This run uses the ASAP7 PDK with modified .lib files. The gates' delay, capacitance and power values were changed, so the results differ from those of the original ASAP7. The other PDK files (.lef, .gds, wire RC) are unchanged.

File: src/rtl/id_rf_pkg.sv
// id_rf_pkg: shared payload layout, NOP opcode and occupancy encoding for the ID->RF skid stage.
package id_rf_pkg;
    localparam int ID_RF_PAYLOAD_W   = 72;
    localparam int ID_RF_IMMCTL_LSB  = 0;
    localparam int ID_RF_IMM6_LSB    = 1;
    localparam int ID_RF_IMM9_LSB    = 7;
    localparam int ID_RF_DEST_LSB    = 16;
    localparam int ID_RF_SRC2_LSB    = 19;
    localparam int ID_RF_SRC1_LSB    = 23;
    localparam int ID_RF_OPC_LSB     = 27;
    localparam int ID_RF_OPC_W       = 4;
    localparam int ID_RF_EX_LSB      = 31;
    localparam int ID_RF_MEM_LSB     = 35;
    localparam int ID_RF_WB_LSB      = 37;
    localparam int ID_RF_PC1_LSB     = 40;
    localparam int ID_RF_PC_LSB      = 56;
    localparam logic [3:0] ID_RF_NOP_OPC = 4'b1111;

    typedef enum logic [1:0] {
        ST_EMPTY = 2'd0,
        ST_ONE   = 2'd1,
        ST_FULL  = 2'd2
    } occ_e;
endpackage

File: src/rtl/id_rf_group_entry.sv
// id_rf_group_entry: one held instruction group; invalid lanes read back as a NOP word.
module id_rf_group_entry
    import id_rf_pkg::*;
#(
    parameter int         LANES     = 2,
    parameter int         PAYLOAD_W = ID_RF_PAYLOAD_W,
    parameter int         OPC_LSB   = ID_RF_OPC_LSB,
    parameter logic [3:0] NOP_OPC   = ID_RF_NOP_OPC
) (
    input  logic                       clk_i,
    input  logic                       rst_i,
    input  logic                       load_i,
    input  logic                       clear_i,
    input  logic [LANES-1:0]           load_valid_i,
    input  logic [LANES*PAYLOAD_W-1:0] load_payload_i,
    input  logic [LANES-1:0]           kill_i,
    output logic [LANES-1:0]           valid_o,
    output logic [LANES*PAYLOAD_W-1:0] payload_o
);
    localparam logic [PAYLOAD_W-1:0] NOP_WORD = {{(PAYLOAD_W-4){1'b0}}, NOP_OPC} << OPC_LSB;

    logic [LANES-1:0]           valid_q, valid_d;
    logic [LANES*PAYLOAD_W-1:0] data_q, data_d;

    always_comb begin
        valid_d = clear_i ? '0 : load_i ? load_valid_i : valid_q & ~kill_i;
        data_d  = load_i ? load_payload_i : data_q;
    end

    always_ff @(posedge clk_i or posedge rst_i) begin
        if (rst_i) begin
            valid_q <= '0;
            data_q  <= '0;
        end else begin
            valid_q <= valid_d;
            data_q  <= data_d;
        end
    end

    for (genvar l = 0; l < LANES; l++) begin : g_lane
        assign payload_o[l*PAYLOAD_W +: PAYLOAD_W] = valid_q[l] ? data_q[l*PAYLOAD_W +: PAYLOAD_W] : NOP_WORD;
    end

    assign valid_o = valid_q;
endmodule

File: src/rtl/id_rf_skid_stage.sv
// id_rf_skid_stage: ID->RF group register with a 2-entry skid buffer, valid/ready handshake,
// flush and per-lane kill of held groups.
module id_rf_skid_stage
    import id_rf_pkg::*;
#(
    parameter int         LANES     = 2,
    parameter int         PAYLOAD_W = ID_RF_PAYLOAD_W,
    parameter int         OPC_LSB   = ID_RF_OPC_LSB,
    parameter logic [3:0] NOP_OPC   = ID_RF_NOP_OPC
) (
    input  logic                       clk_i,
    input  logic                       rst_i,
    input  logic                       flush_i,
    input  logic [LANES-1:0]           kill_mask_i,
    input  logic [LANES-1:0]           in_valid_i,
    input  logic [LANES*PAYLOAD_W-1:0] in_payload_i,
    output logic                       in_ready_o,
    output logic [LANES-1:0]           out_valid_o,
    output logic [LANES*PAYLOAD_W-1:0] out_payload_o,
    input  logic                       out_ready_i,
    output logic [1:0]                 occupancy_o
);
    occ_e                       state_q, state_d;
    logic                       push, pop, h_keep, t_keep, both_keep;
    logic                       head_load, head_clear, tail_load, tail_clear;
    logic [LANES-1:0]           tail_valid, head_load_valid;
    logic [LANES*PAYLOAD_W-1:0] tail_payload, head_load_payload;

    assign in_ready_o  = !rst_i && state_q != ST_FULL;
    assign push        = in_ready_o & |in_valid_i;
    assign pop         = out_ready_i & |out_valid_o;
    assign occupancy_o = state_q;

    // Head survives only if not consumed and some lane outlives the kill; the tail is never consumed.
    always_comb begin
        h_keep            = state_q != ST_EMPTY && !pop && |(out_valid_o & ~kill_mask_i);
        t_keep            = state_q == ST_FULL;
        both_keep         = h_keep & t_keep;
        head_load         = !flush_i && !h_keep && (t_keep || push);
        head_clear        = flush_i || (!h_keep && !t_keep && !push);
        head_load_valid   = t_keep ? tail_valid & ~kill_mask_i : in_valid_i;
        head_load_payload = t_keep ? tail_payload : in_payload_i;
        tail_load         = !flush_i && h_keep && push;
        tail_clear        = flush_i || (!both_keep && !tail_load);
        state_d           = flush_i ? ST_EMPTY : occ_e'(2'(h_keep) + 2'(t_keep) + 2'(push));
    end

    always_ff @(posedge clk_i or posedge rst_i) begin
        if (rst_i) state_q <= ST_EMPTY;
        else       state_q <= state_d;
    end

    id_rf_group_entry #(.LANES(LANES), .PAYLOAD_W(PAYLOAD_W), .OPC_LSB(OPC_LSB), .NOP_OPC(NOP_OPC)) u_head (
        .clk_i          (clk_i),
        .rst_i          (rst_i),
        .load_i         (head_load),
        .clear_i        (head_clear),
        .load_valid_i   (head_load_valid),
        .load_payload_i (head_load_payload),
        .kill_i         (kill_mask_i),
        .valid_o        (out_valid_o),
        .payload_o      (out_payload_o)
    );

    id_rf_group_entry #(.LANES(LANES), .PAYLOAD_W(PAYLOAD_W), .OPC_LSB(OPC_LSB), .NOP_OPC(NOP_OPC)) u_tail (
        .clk_i          (clk_i),
        .rst_i          (rst_i),
        .load_i         (tail_load),
        .clear_i        (tail_clear),
        .load_valid_i   (in_valid_i),
        .load_payload_i (in_payload_i),
        .kill_i         (kill_mask_i),
        .valid_o        (tail_valid),
        .payload_o      (tail_payload)
    );
endmodule

File: config.mk
export PLATFORM = asap7
export DESIGN_NAME = id_rf_skid_stage
export DESIGN_NICKNAME = d
export VERILOG_FILES = /design/src/rtl/id_rf_pkg.sv /design/src/rtl/id_rf_group_entry.sv /design/src/rtl/id_rf_skid_stage.sv
export SDC_FILE = /design/constraint.sdc
export NUM_CORES = 1
export LEC_CHECK = 0
export ABC_AREA = 1
export BUFFER_PORTS_ARGS = -buffer_cell BUFx2_ASAP7_75t_R
export CORE_MARGIN = 1
export CORE_UTILIZATION = 39
export CORNER = TC
export DETAILED_ROUTE_END_ITERATION = 16
export GPL_ROUTABILITY_DRIVEN = 1
export GPL_TIMING_DRIVEN = 1
export PLACE_DENSITY_LB_ADDON = 0.05
export SYNTH_ARGS = -nofsm -noshare
export SYNTH_HDL_FRONTEND = slang
export SYNTH_SLANG_ARGS = --single-unit
export TC_NLDM_LIB_FILES = /design/modified/asap7sc7p5t_AO_RVT_TT_nldm_211120.lib /design/modified/asap7sc7p5t_INVBUF_RVT_TT_nldm_220122.lib /design/modified/asap7sc7p5t_OA_RVT_TT_nldm_211120.lib /design/modified/asap7sc7p5t_SIMPLE_RVT_TT_nldm_211120.lib /design/modified/asap7sc7p5t_SEQ_RVT_TT_nldm_220123.lib
File: constraint.sdc
# times in ps, capacitances in fF
create_clock -name clk_i -period 2200 [get_ports clk_i]
set_input_delay 440 -clock clk_i [delete_from_list [all_inputs] [get_ports clk_i]]
set_output_delay 440 -clock clk_i [all_outputs]
set_load 2 [all_outputs]
File: asap7_excerpts/config.mk
# Some lines of asap7/config.mk
# A value set with ?= is a default, which the design's own settings replace.
export DONT_USE_CELLS          = *x1p*_ASAP7* *xp*_ASAP7*
export DONT_USE_CELLS          += SDF* ICG*
export IO_PLACER_H             ?= M4
export IO_PLACER_V             ?= M5
export MIN_ROUTING_LAYER       ?= M2
export MIN_CLK_ROUTING_LAYER   ?= M4
export MAX_ROUTING_LAYER       ?= M7
File: asap7_excerpts/tech.lef
# Some lines of asap7/lef/asap7_tech_1x_201209.lef
LAYER M2
  TYPE ROUTING ;
  DIRECTION HORIZONTAL ;
  WIDTH 0.018 ;
  PITCH 0.045 0.036 ;
END M2
LAYER M3
  TYPE ROUTING ;
  DIRECTION VERTICAL ;
  PITCH 0.036 ;
  WIDTH 0.018 ;
END M3
LAYER M4
  TYPE ROUTING ;
  DIRECTION HORIZONTAL ;
  PITCH 0.048 ;
  WIDTH 0.024 ;
END M4
LAYER M5
  TYPE ROUTING ;
  DIRECTION VERTICAL ;
  PITCH 0.048 ;
  WIDTH 0.024 ;
END M5
LAYER M6
  TYPE ROUTING ;
  DIRECTION HORIZONTAL ;
  PITCH 0.064 ;
  WIDTH 0.032 ;
END M6
LAYER M7
  TYPE ROUTING ;
  DIRECTION VERTICAL ;
  PITCH 0.064 ;
  WIDTH 0.032 ;
  TYPE ROUTING ;
  DIRECTION VERTICAL ;
END M7
# Some lines of asap7/lef/asap7sc7p5t_28_R_1x_220121a.lef
SITE asap7sc7p5t
  CLASS CORE ;
  SIZE 0.054 BY 0.270 ;
END asap7sc7p5t
File: asap7_excerpts/setRC.tcl
# Some lines of asap7/setRC.tcl
# Resistance in kohm and capacitance in fF, per um of wire. Final timing uses extracted values instead.
set_layer_rc -layer M2 -resistance 4.62311E-02 -capacitance 1.84542E-01
set_layer_rc -layer M3 -resistance 3.63251E-02 -capacitance 1.53955E-01
set_layer_rc -layer M4 -resistance 2.03083E-02 -capacitance 1.89434E-01
set_layer_rc -layer M5 -resistance 1.93005E-02 -capacitance 1.71593E-01
set_layer_rc -layer M6 -resistance 1.18619E-02 -capacitance 1.76146E-01
set_layer_rc -layer M7 -resistance 1.25311E-02 -capacitance 1.47030E-01
set_wire_rc -signal -resistance 3.23151E-02 -capacitance 1.73323E-01
set_wire_rc -clock -resistance 5.13971E-02 -capacitance 1.44549E-01
File: asap7_excerpts/modified/cells.lib
/* Modified .lib (not the original ASAP7 values) */
/* An excerpt, not the whole library; the values are the modified ones that the flow read. It holds,
   for a selection of cell families, the type with the most total area after synthesis of the first
   run. Some cells of the worst setup path after synthesis of the first run are included. Some of
   that path's arcs have their delay table, with only the index points near the path's slews and
   loads. Further tables are examples, with their first few index points only. All files have the
   units and conditions of the first. Other cells, attributes and tables are omitted. */
/* /design/modified/asap7sc7p5t_AO_RVT_TT_nldm_211120.lib (modified) */
library (asap7sc7p5t_AO_RVT_TT_nldm_211120) {
  delay_model : table_lookup;
  capacitive_load_unit (1,ff);
  leakage_power_unit : "1pW";
  time_unit : "1ps";
  voltage_unit : "1V";
  nom_voltage : 0.7;
  lu_table_template (delay_template_7x7_x1) {
    variable_1 : input_net_transition;
    variable_2 : total_output_net_capacitance;
  }
  cell (AOI21x1_ASAP7_75t_R) {
    area : 0.11664;
    leakage_power () {
      value : 76.1754;
    }
    pin (Y) {
      direction : output;
      function : "(!A1 * !B) + (!A2 * !B)";
      timing () {
        related_pin : "A1";
        timing_sense : negative_unate;
        timing_type : combinational;
        cell_rise (delay_template_7x7_x1) {
          index_1 ("5, 10, 20");
          index_2 ("0.36, 0.72");
          values ( \
            "12.0893, 14.3501", \
            "13.9346, 16.174", \
            "16.6879, 19.3837" \
          );
        }
      }
    }
    pin (A1) {
      direction : input;
      capacitance : 0.867766;
      rise_capacitance : 0.857087;
      fall_capacitance : 0.867766;
    }
    pin (A2) {
      direction : input;
      capacitance : 0.751365;
      rise_capacitance : 0.751365;
      fall_capacitance : 0.750723;
    }
    pin (B) {
      direction : input;
      capacitance : 0.884809;
      rise_capacitance : 0.884809;
      fall_capacitance : 0.883272;
    }
  }
}
/* /design/modified/asap7sc7p5t_INVBUF_RVT_TT_nldm_220122.lib (modified) */
library (asap7sc7p5t_INVBUF_RVT_TT_nldm_211120) {
  lu_table_template (delay_template_7x7_x1) {
    variable_1 : input_net_transition;
    variable_2 : total_output_net_capacitance;
  }
  power_lut_template (power_template_7x7_x1) {
    variable_1 : input_transition_time;
    variable_2 : total_output_net_capacitance;
  }
  cell (BUFx2_ASAP7_75t_R) {
    area : 0.0729;
    leakage_power () {
      value : 58.6632;
    }
    pin (Y) {
      direction : output;
      function : "A";
      timing () {
        related_pin : "A";
        timing_sense : positive_unate;
        timing_type : combinational;
        cell_rise (delay_template_7x7_x1) {
          index_1 ("5, 10");
          index_2 ("1.44, 2.88");
          values ( \
            "25.88, 30.947", \
            "28.5967, 33.5572" \
          );
        }
      }
    }
    pin (A) {
      direction : input;
      capacitance : 0.390024;
      rise_capacitance : 0.390024;
      fall_capacitance : 0.389988;
    }
  }
  cell (INVx1_ASAP7_75t_R) {
    area : 0.04374;
    leakage_power () {
      value : 40.4155;
    }
    pin (Y) {
      direction : output;
      function : "!A";
      timing () {
        related_pin : "A";
        timing_sense : negative_unate;
        timing_type : combinational;
        cell_rise (delay_template_7x7_x1) {
          index_1 ("5, 10");
          index_2 ("0.72, 1.44, 2.88");
          values ( \
            "10.9133, 15.5492, 24.6093", \
            "13.745, 18.3531, 27.3544" \
          );
        }
      }
      internal_power () {
        related_pin : "A";
        rise_power (power_template_7x7_x1) {
          index_1 ("5, 10");
          index_2 ("0.72, 1.44");
          values ( \
            "0.130086, 0.13349", \
            "0.124374, 0.127585" \
          );
        }
      }
    }
    pin (A) {
      direction : input;
      capacitance : 0.669522;
      rise_capacitance : 0.669522;
      fall_capacitance : 0.669219;
    }
  }
}
/* /design/modified/asap7sc7p5t_OA_RVT_TT_nldm_211120.lib (modified) */
library (asap7sc7p5t_OA_RVT_TT_nldm_211120) {
  lu_table_template (delay_template_7x7_x1) {
    variable_1 : input_net_transition;
    variable_2 : total_output_net_capacitance;
  }
  cell (OAI21x1_ASAP7_75t_R) {
    area : 0.11664;
    leakage_power () {
      value : 54.6332;
    }
    pin (Y) {
      direction : output;
      function : "(!A1 * !A2) + (!B)";
      timing () {
        related_pin : "A1";
        timing_sense : negative_unate;
        timing_type : combinational;
        cell_rise (delay_template_7x7_x1) {
          index_1 ("5, 10");
          index_2 ("0.72, 1.44");
          values ( \
            "14.051, 17.9267", \
            "16.1141, 20.0287" \
          );
        }
      }
    }
    pin (A1) {
      direction : input;
      capacitance : 1.1124;
      rise_capacitance : 1.1124;
      fall_capacitance : 1.09705;
    }
    pin (A2) {
      direction : input;
      capacitance : 0.952497;
      rise_capacitance : 0.952497;
      fall_capacitance : 0.952422;
    }
    pin (B) {
      direction : input;
      capacitance : 1.25069;
      rise_capacitance : 1.24855;
      fall_capacitance : 1.25069;
    }
  }
}
/* /design/modified/asap7sc7p5t_SIMPLE_RVT_TT_nldm_211120.lib (modified) */
library (asap7sc7p5t_SIMPLE_RVT_TT_nldm_211120) {
  lu_table_template (delay_template_7x7_x1) {
    variable_1 : input_net_transition;
    variable_2 : total_output_net_capacitance;
  }
  power_lut_template (power_template_7x7_x1) {
    variable_1 : input_transition_time;
    variable_2 : total_output_net_capacitance;
  }
  cell (AND2x2_ASAP7_75t_R) {
    area : 0.08748;
    leakage_power () {
      value : 58.4165;
    }
    pin (Y) {
      direction : output;
      function : "(A * B)";
      timing () {
        related_pin : "A";
        timing_sense : positive_unate;
        timing_type : combinational;
        cell_rise (delay_template_7x7_x1) {
          index_1 ("5, 10, 20");
          index_2 ("1.44, 2.88, 5.76");
          values ( \
            "18.0519, 21.3806, 27.164", \
            "19.1771, 22.4958, 28.3015", \
            "21.3217, 24.6347, 30.4256" \
          );
        }
      }
    }
    pin (A) {
      direction : input;
      capacitance : 0.410827;
      rise_capacitance : 0.410827;
      fall_capacitance : 0.399588;
    }
    pin (B) {
      direction : input;
      capacitance : 0.447374;
      rise_capacitance : 0.447121;
      fall_capacitance : 0.447374;
    }
  }
  cell (NAND2x1_ASAP7_75t_R) {
    area : 0.08748;
    leakage_power () {
      value : 43.793;
    }
    pin (Y) {
      direction : output;
      function : "(!A) + (!B)";
      timing () {
        related_pin : "A";
        timing_sense : negative_unate;
        timing_type : combinational;
        cell_rise (delay_template_7x7_x1) {
          index_1 ("5, 10");
          index_2 ("0.72, 1.44");
          values ( \
            "13.9053, 17.8773", \
            "16.2039, 20.3064" \
          );
        }
      }
    }
    pin (A) {
      direction : input;
      capacitance : 1.0991;
      rise_capacitance : 1.0991;
      fall_capacitance : 1.05891;
    }
    pin (B) {
      direction : input;
      capacitance : 1.09927;
      rise_capacitance : 1.09762;
      fall_capacitance : 1.09927;
    }
  }
  cell (NOR2x1_ASAP7_75t_R) {
    area : 0.08748;
    leakage_power () {
      value : 44.3139;
    }
    pin (Y) {
      direction : output;
      function : "(!A * !B)";
      timing () {
        related_pin : "A";
        timing_sense : negative_unate;
        timing_type : combinational;
        cell_rise (delay_template_7x7_x1) {
          index_1 ("5, 10");
          index_2 ("1.44, 2.88");
          values ( \
            "10.2644, 14.9582", \
            "11.5601, 16.2783" \
          );
        }
      }
      internal_power () {
        related_pin : "B";
        rise_power (power_template_7x7_x1) {
          index_1 ("5, 10, 20");
          index_2 ("0.72, 1.44");
          values ( \
            "0.139129, 0.141856", \
            "0.134718, 0.138914", \
            "0.13169, 0.133926" \
          );
        }
      }
    }
    pin (A) {
      direction : input;
      capacitance : 0.881197;
      rise_capacitance : 0.848094;
      fall_capacitance : 0.881197;
    }
    pin (B) {
      direction : input;
      capacitance : 0.895118;
      rise_capacitance : 0.895118;
      fall_capacitance : 0.892945;
    }
  }
  cell (TIEHIx1_ASAP7_75t_R) {
    area : 0.04374;
    leakage_power () {
      value : 0.47349;
    }
    pin (H) {
      direction : output;
      function : "1";
    }
  }
}
/* /design/modified/asap7sc7p5t_SEQ_RVT_TT_nldm_220123.lib (modified) */
library (asap7sc7p5t_SEQ_RVT_TT_nldm_220123) {
  lu_table_template (delay_template_7x7) {
    variable_1 : input_net_transition;
    variable_2 : total_output_net_capacitance;
  }
  power_lut_template (passive_power_template_7x1) {
    variable_1 : input_transition_time;
  }
  cell (DFFASRHQNx1_ASAP7_75t_R) {
    area : 0.37908;
    leakage_power () {
      value : 132.735;
    }
    pin (QN) {
      direction : output;
      function : "IQN";
      timing () {
        related_pin : "CLK";
        timing_sense : non_unate;
        timing_type : rising_edge;
        cell_rise (delay_template_7x7) {
          index_1 ("5, 10");
          index_2 ("0.72, 1.44, 2.88");
          values ( \
            "78.4676, 86.4031, 99.4524", \
            "81.1064, 89.0393, 102.098" \
          );
        }
      }
    }
    pin (CLK) {
      direction : input;
      capacitance : 0.490673;
      rise_capacitance : 0.490673;
      fall_capacitance : 0.488762;
      internal_power () {
        when : "(!D * !RESETN * !SETN * !QN)";
        rise_power (passive_power_template_7x1) {
          index_1 ("5, 10, 20");
          values ( \
            "0.216281, 0.213927, 0.209975" \
          );
        }
      }
    }
    pin (D) {
      direction : input;
      capacitance : 0.59538;
      rise_capacitance : 0.59538;
      fall_capacitance : 0.59228;
    }
    pin (RESETN) {
      direction : input;
      capacitance : 0.784177;
      rise_capacitance : 0.784177;
      fall_capacitance : 0.781563;
    }
    pin (SETN) {
      direction : input;
      capacitance : 1.14422;
      rise_capacitance : 1.14187;
      fall_capacitance : 1.14422;
    }
    ff (IQN,IQNN) {
      clear : "!SETN";
      clocked_on : "CLK";
      next_state : "!D";
      preset : "!RESETN";
    }
  }
}
# results with the modified .lib
======== Yosys cells after proc, flatten, opt, wreduce, memory -nomap -nowiden ========
Cells that the tools add are included.
cells by class
  bitwise operators ....................... 6
  reductions and logical operators ........ 25
  equality and inequality tests ........... 2
  add/sub/neg operators ................... 2
  mux-type cells .......................... 11
operator list
  operator                                       count
  2-to-1 mux 72 bit                              4
  2-to-1 mux 144 bit                             1
  2-to-1 mux 2 bit                               6
  logical AND 1 bit                              10
  zero test 1 bit                                8
  OR reduction 2 bit                             3
  AND 2 bit                                      2
  AND 1 bit                                      3
  logical OR 1 bit                               3
  adder 1 x 1 -> 2 bit                           1
  adder 2 x 1 -> 2 bit                           1
  == test 2 bit (second input constant)          1
  inequality test 2 bit (second input constant)  1
  inverter 2 bit                                 1
  nonzero test 2 bit                             1
word-level totals
  output and inout port bits .............. 149
  bits in registers ....................... 294
  bits of input ports ..................... 152
  logic and storage cells ................. 51

======== Longest topological paths before layout ========
Gate-level depths: netlist of the first run.
  depth after elaboration ................. 11
  mapped depth ............................ 11
  gate-level depth less buffers ........... 8

======== Modules after synthesis ========
From an unflattened synthesis of the first run, not the netlist that was laid out.
unflattened totals
  cell total of the unflattened synthesis .. 1942
  area total of the unflattened synthesis .. 263.023 sq um
modules (own cells, without submodules)
  module             area an instance (sq um)  cells each  sequential area each (sq um)  instances
  id_rf_group_entry  112.718                   783         55.346                        2
  id_rf_skid_stage   37.587                    376         0.758                         1

======== Least setup slack after synthesis of the first run ========
No wires, ideal clock.
  kind .................................... input port to output port
  from .................................... input port rst_i
  to ...................................... output port in_ready_o
  stages on the path ...................... 1
  setup slack ............................. 1309.2 ps
  data required time ...................... 1760.0 ps
  buffers on the path ..................... 0
  arrival time ............................ 450.8 ps
  path through ............................ NOR2x1
between the ends
  word-level cells in the longest chain between the ends .. 2
RTL lines
  element                    line                    source
  from (decl)                id_rf_skid_stage.sv:12  input logic rst_i,
  zero test 1 bit (no line)  --
  logical AND 1 bit          id_rf_skid_stage.sv:29  assign in_ready_o = !rst_i && state_q != ST_FULL;
  to (decl)                  id_rf_skid_stage.sv:17  output logic in_ready_o,
Every way passes these cells.

======== Final worst setup path of the first run ========
  from .................................... register u_head.valid_q[0], in the netlist u_head.valid_o[0]
  to ...................................... output port out_payload_o[29]
between the ends
  word-level cells in the longest chain between the ends .. 1
RTL lines
  element                 line                     source
  from (decl)             id_rf_group_entry.sv:22  logic [LANES-1:0] valid_q, valid_d;
  from (signal assigned)  id_rf_group_entry.sv:35  valid_q <= valid_d;
  2-to-1 mux 72 bit       id_rf_group_entry.sv:41  assign payload_o[l*PAYLOAD_W +: PAYLOAD_W] = valid_q[l] ? data_q[l*PAYLOAD_W +: PAYLOAD_W] : NOP_WORD;
  to (decl)               id_rf_skid_stage.sv:19   output logic [LANES*PAYLOAD_W-1:0] out_payload_o,
Every way passes these cells.

======== Cells and area after synthesis of the first run, for the excerpt's cell types ========
instances and area
  library cell     count  total area (sq um)
  DFFASRHQNx1      294    111.450
  NOR2x1           1009   88.267
  INVx1            447    19.552
  AOI21x1          147    17.146
  AND2x2           148    12.947
  BUFx2            122    8.894
  NAND2x1          19     1.662
  OAI21x1          2      0.233
  TIEHIx1          1      0.044
  other types (9)  177    17.890
  total            2366   278.084

======== Slew, load and delay along the worst setup path after synthesis of the first run ========
No wires, ideal clock.
launch
  kind .................................... input port to output port
  input arrival ........................... 440.0 ps
arcs
  library cell  pins    edges         input transition (ps)  fanout  load (fF)  cell delay (ps)
  NOR2x1        A -> Y  fall -> rise  0.0                    1       2.00       10.8
at the end point
  arrival time ............................ 450.8 ps
  data required time ...................... 1760.0 ps
  setup slack ............................. 1309.2 ps

# results with the modified .lib
==> impl_metrics.csv, run 1 <==
group,metric,value,unit
status,status,"finished clean",
worst_setup_path,path_buf_inv,5,
yosys,synth_simple_gate_area_frac,0.420,
yosys,synthesis.area,278,µm²
timing,slew_headroom,0.154,
timing,worstMarginPinSlew,271,ps
worst_setup_path,required,1760,ps
hold_path,hold_class,"reg2reg",
yosys,syn_inst,2366,
die,rows,98,
worst_setup_path,r2r-start,"u_head.valid_o[1]",
yosys,synth_xor_area_frac,0,
power,power_leakage,0.104,µW
power,clock_power_share,0.301,
timing,hold_slack,101,ps
routing,viasPerCell,6.04,
worst_setup_path,crit_top_cell,"BUFx6f",
grt,grt_use_m4,0.0196,
hold_path,hold_end,"u_head.data_q[123]",
routing,routedWlPerCell,2.00,µm
worst_setup_path,cp_top_family,"buffers and inverters",
worst_setup_path,reg2regPathDepth,10,
yosys,synth-seq-cells,294,
timing,layout_min_cycle_time,1032,ps
grt,grtUsagem2,0.218,
clock_tree,cts_made_buffers,25,
yosys,synth_compound_area_frac,0.0625,
placement,gp_congestion,0.536,
clock_tree,clock_path_buffers,3,
timing,finalSetupTns,0,ps
yosys,synth_comb_area_leader,"simple AND/OR/NAND/NOR gates",
yosys,yosysUniqueCellTypes,18,
die,die_y,28.7,µm
clock_tree,htreeDepth,1,
die,die_width,28.7,µm
worst_setup_path,cp.arrival,592,ps
worst_setup_path,cp_slowest_cell,"DFFASRHQNx1",
worst_setup_path,reg2reg_setup_slack,1425,ps
timing,rsz0062_at_grt,"false",
routing,drc,0,
die,top_level_ports,301,
placement,post_dp_cell_area,311,µm²
power,p_int,243,µW
cells_and_area,final_nets,3019,
grt,grt.overflow.total,0,
worst_setup_path,worstSetupPathDepth,6,
power,p_total,401,µW
timing,setup_viol,0,
grt,grt_util_m3,0.187,
yosys,ys_seq_area_frac,0.401,
placement,io_buffer_count,300,
cells_and_area,drive_above_1_share,0.181,
placement,dp_hpwl,3950,µm
die,initial_core_util,0.394,
run,maxCapViolCount,0,
power,ir_drop,0.000486,V
clock_tree,cts.repair.resized,0,
grt,grt.total_usage,0.0907,
power,p_sw_frac,0.394,
power,p_sw,158,µW
cells_and_area,fillerInstances,3877,
timing,finalMaxSlewViolations,0,
timing,max_freq,969,MHz
routing,final_antenna_net_count,0,
grt,grt_pass1_vias,18300,
clock_tree,root_buffer,"BUFx8",
routing,dr.pass1.iters,3,
cells_and_area,multi_input_area,134,µm²
clock_tree,postCtsHoldBufs,0,
clock_tree,clk_transition_reported_paths,21,ps
routing,initialDrtViolationCount,267,
worst_setup_path,start_kind,"flop",
worst_setup_path,path_cells,"BUFx6f > BUFx6f > BUFx6f > INVx1 > NAND2x1 > BUFx2",
timing,hold_viol_final,0,
cells_and_area,seqCellArea,111,µm²
worst_setup_path,timing.rr.end,"u_head.data_q[66]",
clock_tree,cts_tree,"done",
cells_and_area,utilization,0.455,
hold_path,worst_hold_path.num_cells,3,
power,power_frac_seq,0.438,
routing,wirelength,6270,µm
cells_and_area,diodes,0,
worst_setup_path,critPathCaptureType,"output port",
worst_setup_path,slowest_delay,91,ps
power,comb_power_share,0.260,
clock_tree,clk_latency,139,ps
die,coreArea,706,µm²
die,dieArea,824,µm²
grt,grt_first_pass_wirelength,9760,µm
grt,grt_max_degree,100,
cells_and_area,design_area,321,µm²
worst_setup_path,crit_path_max_fanout,29,
routing,vias,18900,
timing,fin_crit_sh,0.469,
yosys,yosysWarnings,1,
clock_tree,cts_setup_buffers,0,
worst_setup_path,worst-setup-path-type,"reg2out",
power,p_per_area,1250,nW/µm²
yosys,avgSynthCellArea,0.118,µm²
timing,clock_skew,9.95,ps
hold_path,hold_path_startpoint,"u_head.data_q[123]",
clock_tree,cts.sinks,294,
cells_and_area,areaGrowthSynthToFinish,15.4,%
yosys,synthAdderAreaFrac,0,
grt,busiest_layer,"M2",
-- metrics by stage --
| step | cells | worst slack [ps] |
|---|---|---|
| 2_1_floorplan | 2659 | 417 |
| 3_3_place_gp | 3086 | 1138 |
| 3_5_place_dp | 3086 | 1131 |
| 4_1_cts | 3130 | 1159 |
| 5_1_grt | 3130 | 1137 |
| 6_report | 3130 | 1168 |
-- tightest hold or removal path, cell delays in order (launching register included) --
cell and delay (ps):
DFFASRHQNx1 89, INVx1 20, NOR2x1 11, NOR2x1 7
-- logic make-up (layout without fill, tap and decap cells) --
| group | count (synthesis) | count (layout) |
|---|---|---|
| simple gates | 1330 | 1330 |
| buf+inv | 592 | 817 |
| flops | 294 | 294 |
| compound gates | 149 | 149 |
| other cells | 1 | 294 |
-- synth_stat cells, drive strengths merged --
master / n / share of area
DFFASRHQN: 294 / 0.40
AND3: 147 / 0.046
AND2: 148 / 0.047
OAI21: 2 / 0.00084
NOR3: 4 / 0.0028
TIEHI: 1 / 0.00016
AND4: 2 / 0.00073
AOI21: 147 / 0.062
NOR2: 1010 / 0.32
NAND2: 19 / 0.0060
INV: 448 / 0.071
BUF: 144 / 0.046
-- registers in the layout, summed over array words and instances, names as in the netlist --
register,cells
u_head.data_q,144
u_tail.data_q,144
u_head.valid_o,2
occupancy_o,2
u_tail.valid_o,2
-- placed cells by master (no fill, tap or decap), types with 3 or more instances in the layout --
master | Yosys | routed
BUFx2 | 122 | 300
NOR3x1 | 3 | 3
DFFASRHQNx1 | 294 | 294
AOI21x1 | 147 | 147
AND3x1 | 147 | 147
BUFx10 | 0 | 8
TIEHIx1 | 1 | 294
AND2x2 | 148 | 148
BUFx8 | 0 | 3
NAND2x1 | 19 | 19
INVx2 | 1 | 8
INVx1 | 447 | 445
BUFx5 | 0 | 3
BUFx16f | 0 | 22
BUFx6f | 12 | 25
NOR2x1 | 1009 | 1009
-- layer usage --
layer  vias up  routed length, µm  share of wire
M7           -                  0              0
M1        7531                  -              -
M2       10400               2640           0.42
M5           0                196          0.031
M6           0                  0              0
M4         202                406          0.065
M3         743               3030           0.48
-- how the worst max path moves through the flow --
stage               slack [ps]           endpoint              start
finish                    1168  out_payload_o[29]  u_head.valid_o[0]
detailed placement        1131  u_head.data_q[71]     kill_mask_i[1]
global route              1137  out_payload_o[29]  u_head.valid_o[0]
floorplan                  417     occupancy_o[0]              rst_i
CTS                       1159  out_payload_o[29]  u_head.valid_o[0]
global placement          1138  u_head.data_q[70]     kill_mask_i[1]
-- cell type report --
type	count	share of cell area
Clock inverter	8	0.00159
Inverter	448	0.0614
Tap cell	246	0.0223
Sequential cell	294	0.347
Clock buffer	36	0.0298
Tie cell	294	0.0401
Multi-Input combinational cell	1479	0.418
Timing Repair Buffer	325	0.0795
-- power groups by stage --
| stage | clock [µW] | sequential [µW] | combinational, µW |
|---|---|---|---|
| detailed placement | 0 | 179 | 104 |
| global placement | 0 | 179 | 103 |
| global route | 128 | 178 | 113 |
| finish | 121 | 176 | 104 |
| floorplan | 0 | 178 | 87.6 |
| CTS | 123 | 176 | 105 |
Power figures use the tool's default switching activity.
==> inputs of run 2 (changes only) <==
==> constraint.sdc (replaced) <==
# times in ps, capacitances in fF
create_clock -name clk_i -period 920 [get_ports clk_i]
set_input_delay 184 -clock clk_i [delete_from_list [all_inputs] [get_ports clk_i]]
set_output_delay 184 -clock clk_i [all_outputs]
set_load 2 [all_outputs]
# results with the modified .lib
==> run 2 against run 1 <==
Net effect: global-route usage about the same; clock skew increased by 1.2 ps; sequential cell count unchanged; total power increased by 140%; largest cell class unchanged; die area unchanged; design area increased by 0.29%.
==> impl_metrics.csv, run 2 (synthesis results as in run 1) <==
group,metric,value,unit
worst_setup_path,required,736,ps
worst_setup_path,reg2regPathDepth,7,
clock_tree,root_buffer,"BUFx8",
timing,rsz0062_at_grt,"false",
cells_and_area,top_regs,"u_head.data_q (144), u_tail.data_q (144)",
routing,dr.pass1.iters,4,
cells_and_area,drive_above_1_share,0.183,
worst_setup_path,crit_end,"out_payload_o[27]",
routing,vias,18900,
timing,fin_crit_sh,0.771,
worst_setup_path,path_cells,"BUFx6f > INVx1 > NAND2x1 > BUFx2",
grt,grt.total_usage,0.0906,
run,maxCapViolCount,0,
worst_setup_path,reg2reg_setup_slack,313,ps
power,ir_drop,0.00133,V
timing,hold_viol_final,0,
worst_setup_path,cp_top_family,"buffers and inverters",
clock_tree,cts.repair.resized,0,
die,dieArea,824,µm²
timing,hold_slack,72.7,ps
clock_tree,clk_latency,139,ps
die,initial_core_util,0.394,
timing,finalMaxSlewViolations,0,
timing,clock_skew,11.1,ps
status,status,"finished clean",
worst_setup_path,start_kind,"flop",
routing,routedWlPerCell,1.98,µm
die,top_level_ports,301,
grt,grt.overflow.total,0,
die,die_width,28.7,µm
routing,drc,0,
worst_setup_path,timing.rr.end,"u_head.data_q[26]",
cells_and_area,final_cell_mix,"NOR2x1 (1009), INVx1 (445), BUFx2 (300)",
clock_tree,postCtsHoldBufs,0,
cells_and_area,final_common_cell,"NOR2x1",
timing,slew_headroom,0.254,
grt,grt_first_pass_wirelength,9750,µm
cells_and_area,diodes,0,
clock_tree,cts_tree,"done",
placement,gp_congestion,0.541,
worst_setup_path,slowest_delay,127,ps
timing,finalSetupTns,0,ps
routing,wirelength,6220,µm
worst_setup_path,worst-setup-path-type,"reg2out",
hold_path,hold_class,"in2reg",
worst_setup_path,path_buf_inv,3,
grt,grt_pass1_vias,18300,
clock_tree,htreeDepth,1,
worst_setup_path,cp-startpoint,"u_head.valid_o[0]",
worst_setup_path,crit_path_max_fanout,37,
cells_and_area,areaGrowthSynthToFinish,15.8,%
worst_setup_path,critPathCaptureType,"output port",
timing,layout_min_cycle_time,709,ps
timing,max_freq,1410,MHz
power,power_leakage,0.105,µW
cells_and_area,final_nets,3027,
placement,dp_hpwl,4070,µm
routing,initialDrtViolationCount,267,
placement,io_buffer_count,300,
timing,setup_viol,0,
die,rows,98,
routing,final_antenna_net_count,0,
cells_and_area,fillerInstances,3832,
die,die_y,28.7,µm
die,coreArea,706,µm²
clock_tree,clk_transition_reported_paths,22,ps
worst_setup_path,cp_slowest_cell,"DFFASRHQNx1",
timing,worstMarginPinSlew,239,ps
power,p_per_area,2950,nW/µm²
hold_path,worst_hold_path.num_cells,4,
grt,grt_max_degree,86,
clock_tree,clock_path_buffers,3,
worst_setup_path,cp.arrival,525,ps
clock_tree,cts.sinks,294,
clock_tree,cts_made_buffers,24,
clock_tree,cts_setup_buffers,0,
worst_setup_path,worstSetupPathDepth,4,
worst_setup_path,r2r-start,"occupancy_o[0]",
routing,viasPerCell,6.02,
==> run 2: cell types whose count changed in the layout (fill, tap and decap cells not counted), sizes merged <==
cell,delta
INV,-1
BUF,+7
==> run 2: worst min path at each step <==
stage | slack (ps) | startpoint | to
3_3_place_gp | 102 | u_head.data_q[82] | u_head.data_q[82]
2_1_floorplan | 100 | u_head.data_q[0] | u_head.data_q[0]
3_5_place_dp | 102 | u_head.data_q[7] | u_head.data_q[7]
6_report | 73 | kill_mask_i[1] | u_tail.valid_o[1]
4_1_cts | 65 | kill_mask_i[0] | u_tail.valid_o[0]
5_1_grt | 66 | kill_mask_i[1] | u_tail.valid_o[1]
==> run 2: metrics by stage <==
stage / instance area [µm²] / utilization / worst slack, ps / total power [µW] / cells
global route: 322 / 0.456 / 180 / 997 / 3136
CTS: 322 / 0.456 / 203 / 961 / 3136
floorplan: 291 / - / 76.6 / 631 / 2659
finish: 322 / 0.456 / 211 / 950 / 3136
global placement: 312 / 0.442 / 347 / 675 / 3095
detailed placement: 312 / 0.442 / 343 / 678 / 3095
==> run 2: worst min-delay path, cell delays in order <==
cell and delay [ps]:
BUFx2 22, NOR2x1 11, NOR2x1 10, NOR3x1 9
==> run 2: final cells by class <==
| cell class | count | area (µm²) | area share |
|---|---|---|---|
| clock buffer | 34 | 9.16 | 0.0284 |
| clock inverter | 7 | 0.481 | 0.00149 |
| inverter | 448 | 19.8 | 0.0614 |
| multi-input combinational | 1479 | 134 | 0.417 |
| sequential | 294 | 111 | 0.346 |
| tap | 246 | 7.17 | 0.0223 |
| tie | 294 | 12.9 | 0.0399 |
| timing repair buffer | 334 | 26.8 | 0.0833 |
==> run 2: layer usage <==
metal	vias to the layer above	global-route usage	wire length [µm]
M3	768	0.193	3080
M7	-	0	0
M5	0	0.0189	218
M4	207	0.0171	384
M6	0	0	0
M2	10300	0.211	2540
M1	7545	-	-
==> run 2: power breakdown <==
part	total, µW	switching [µW]	internal, µW
Clock	280	146	134
Sequential	420	63.9	356
Combinational	250	165	84.8
Total	950	375	575
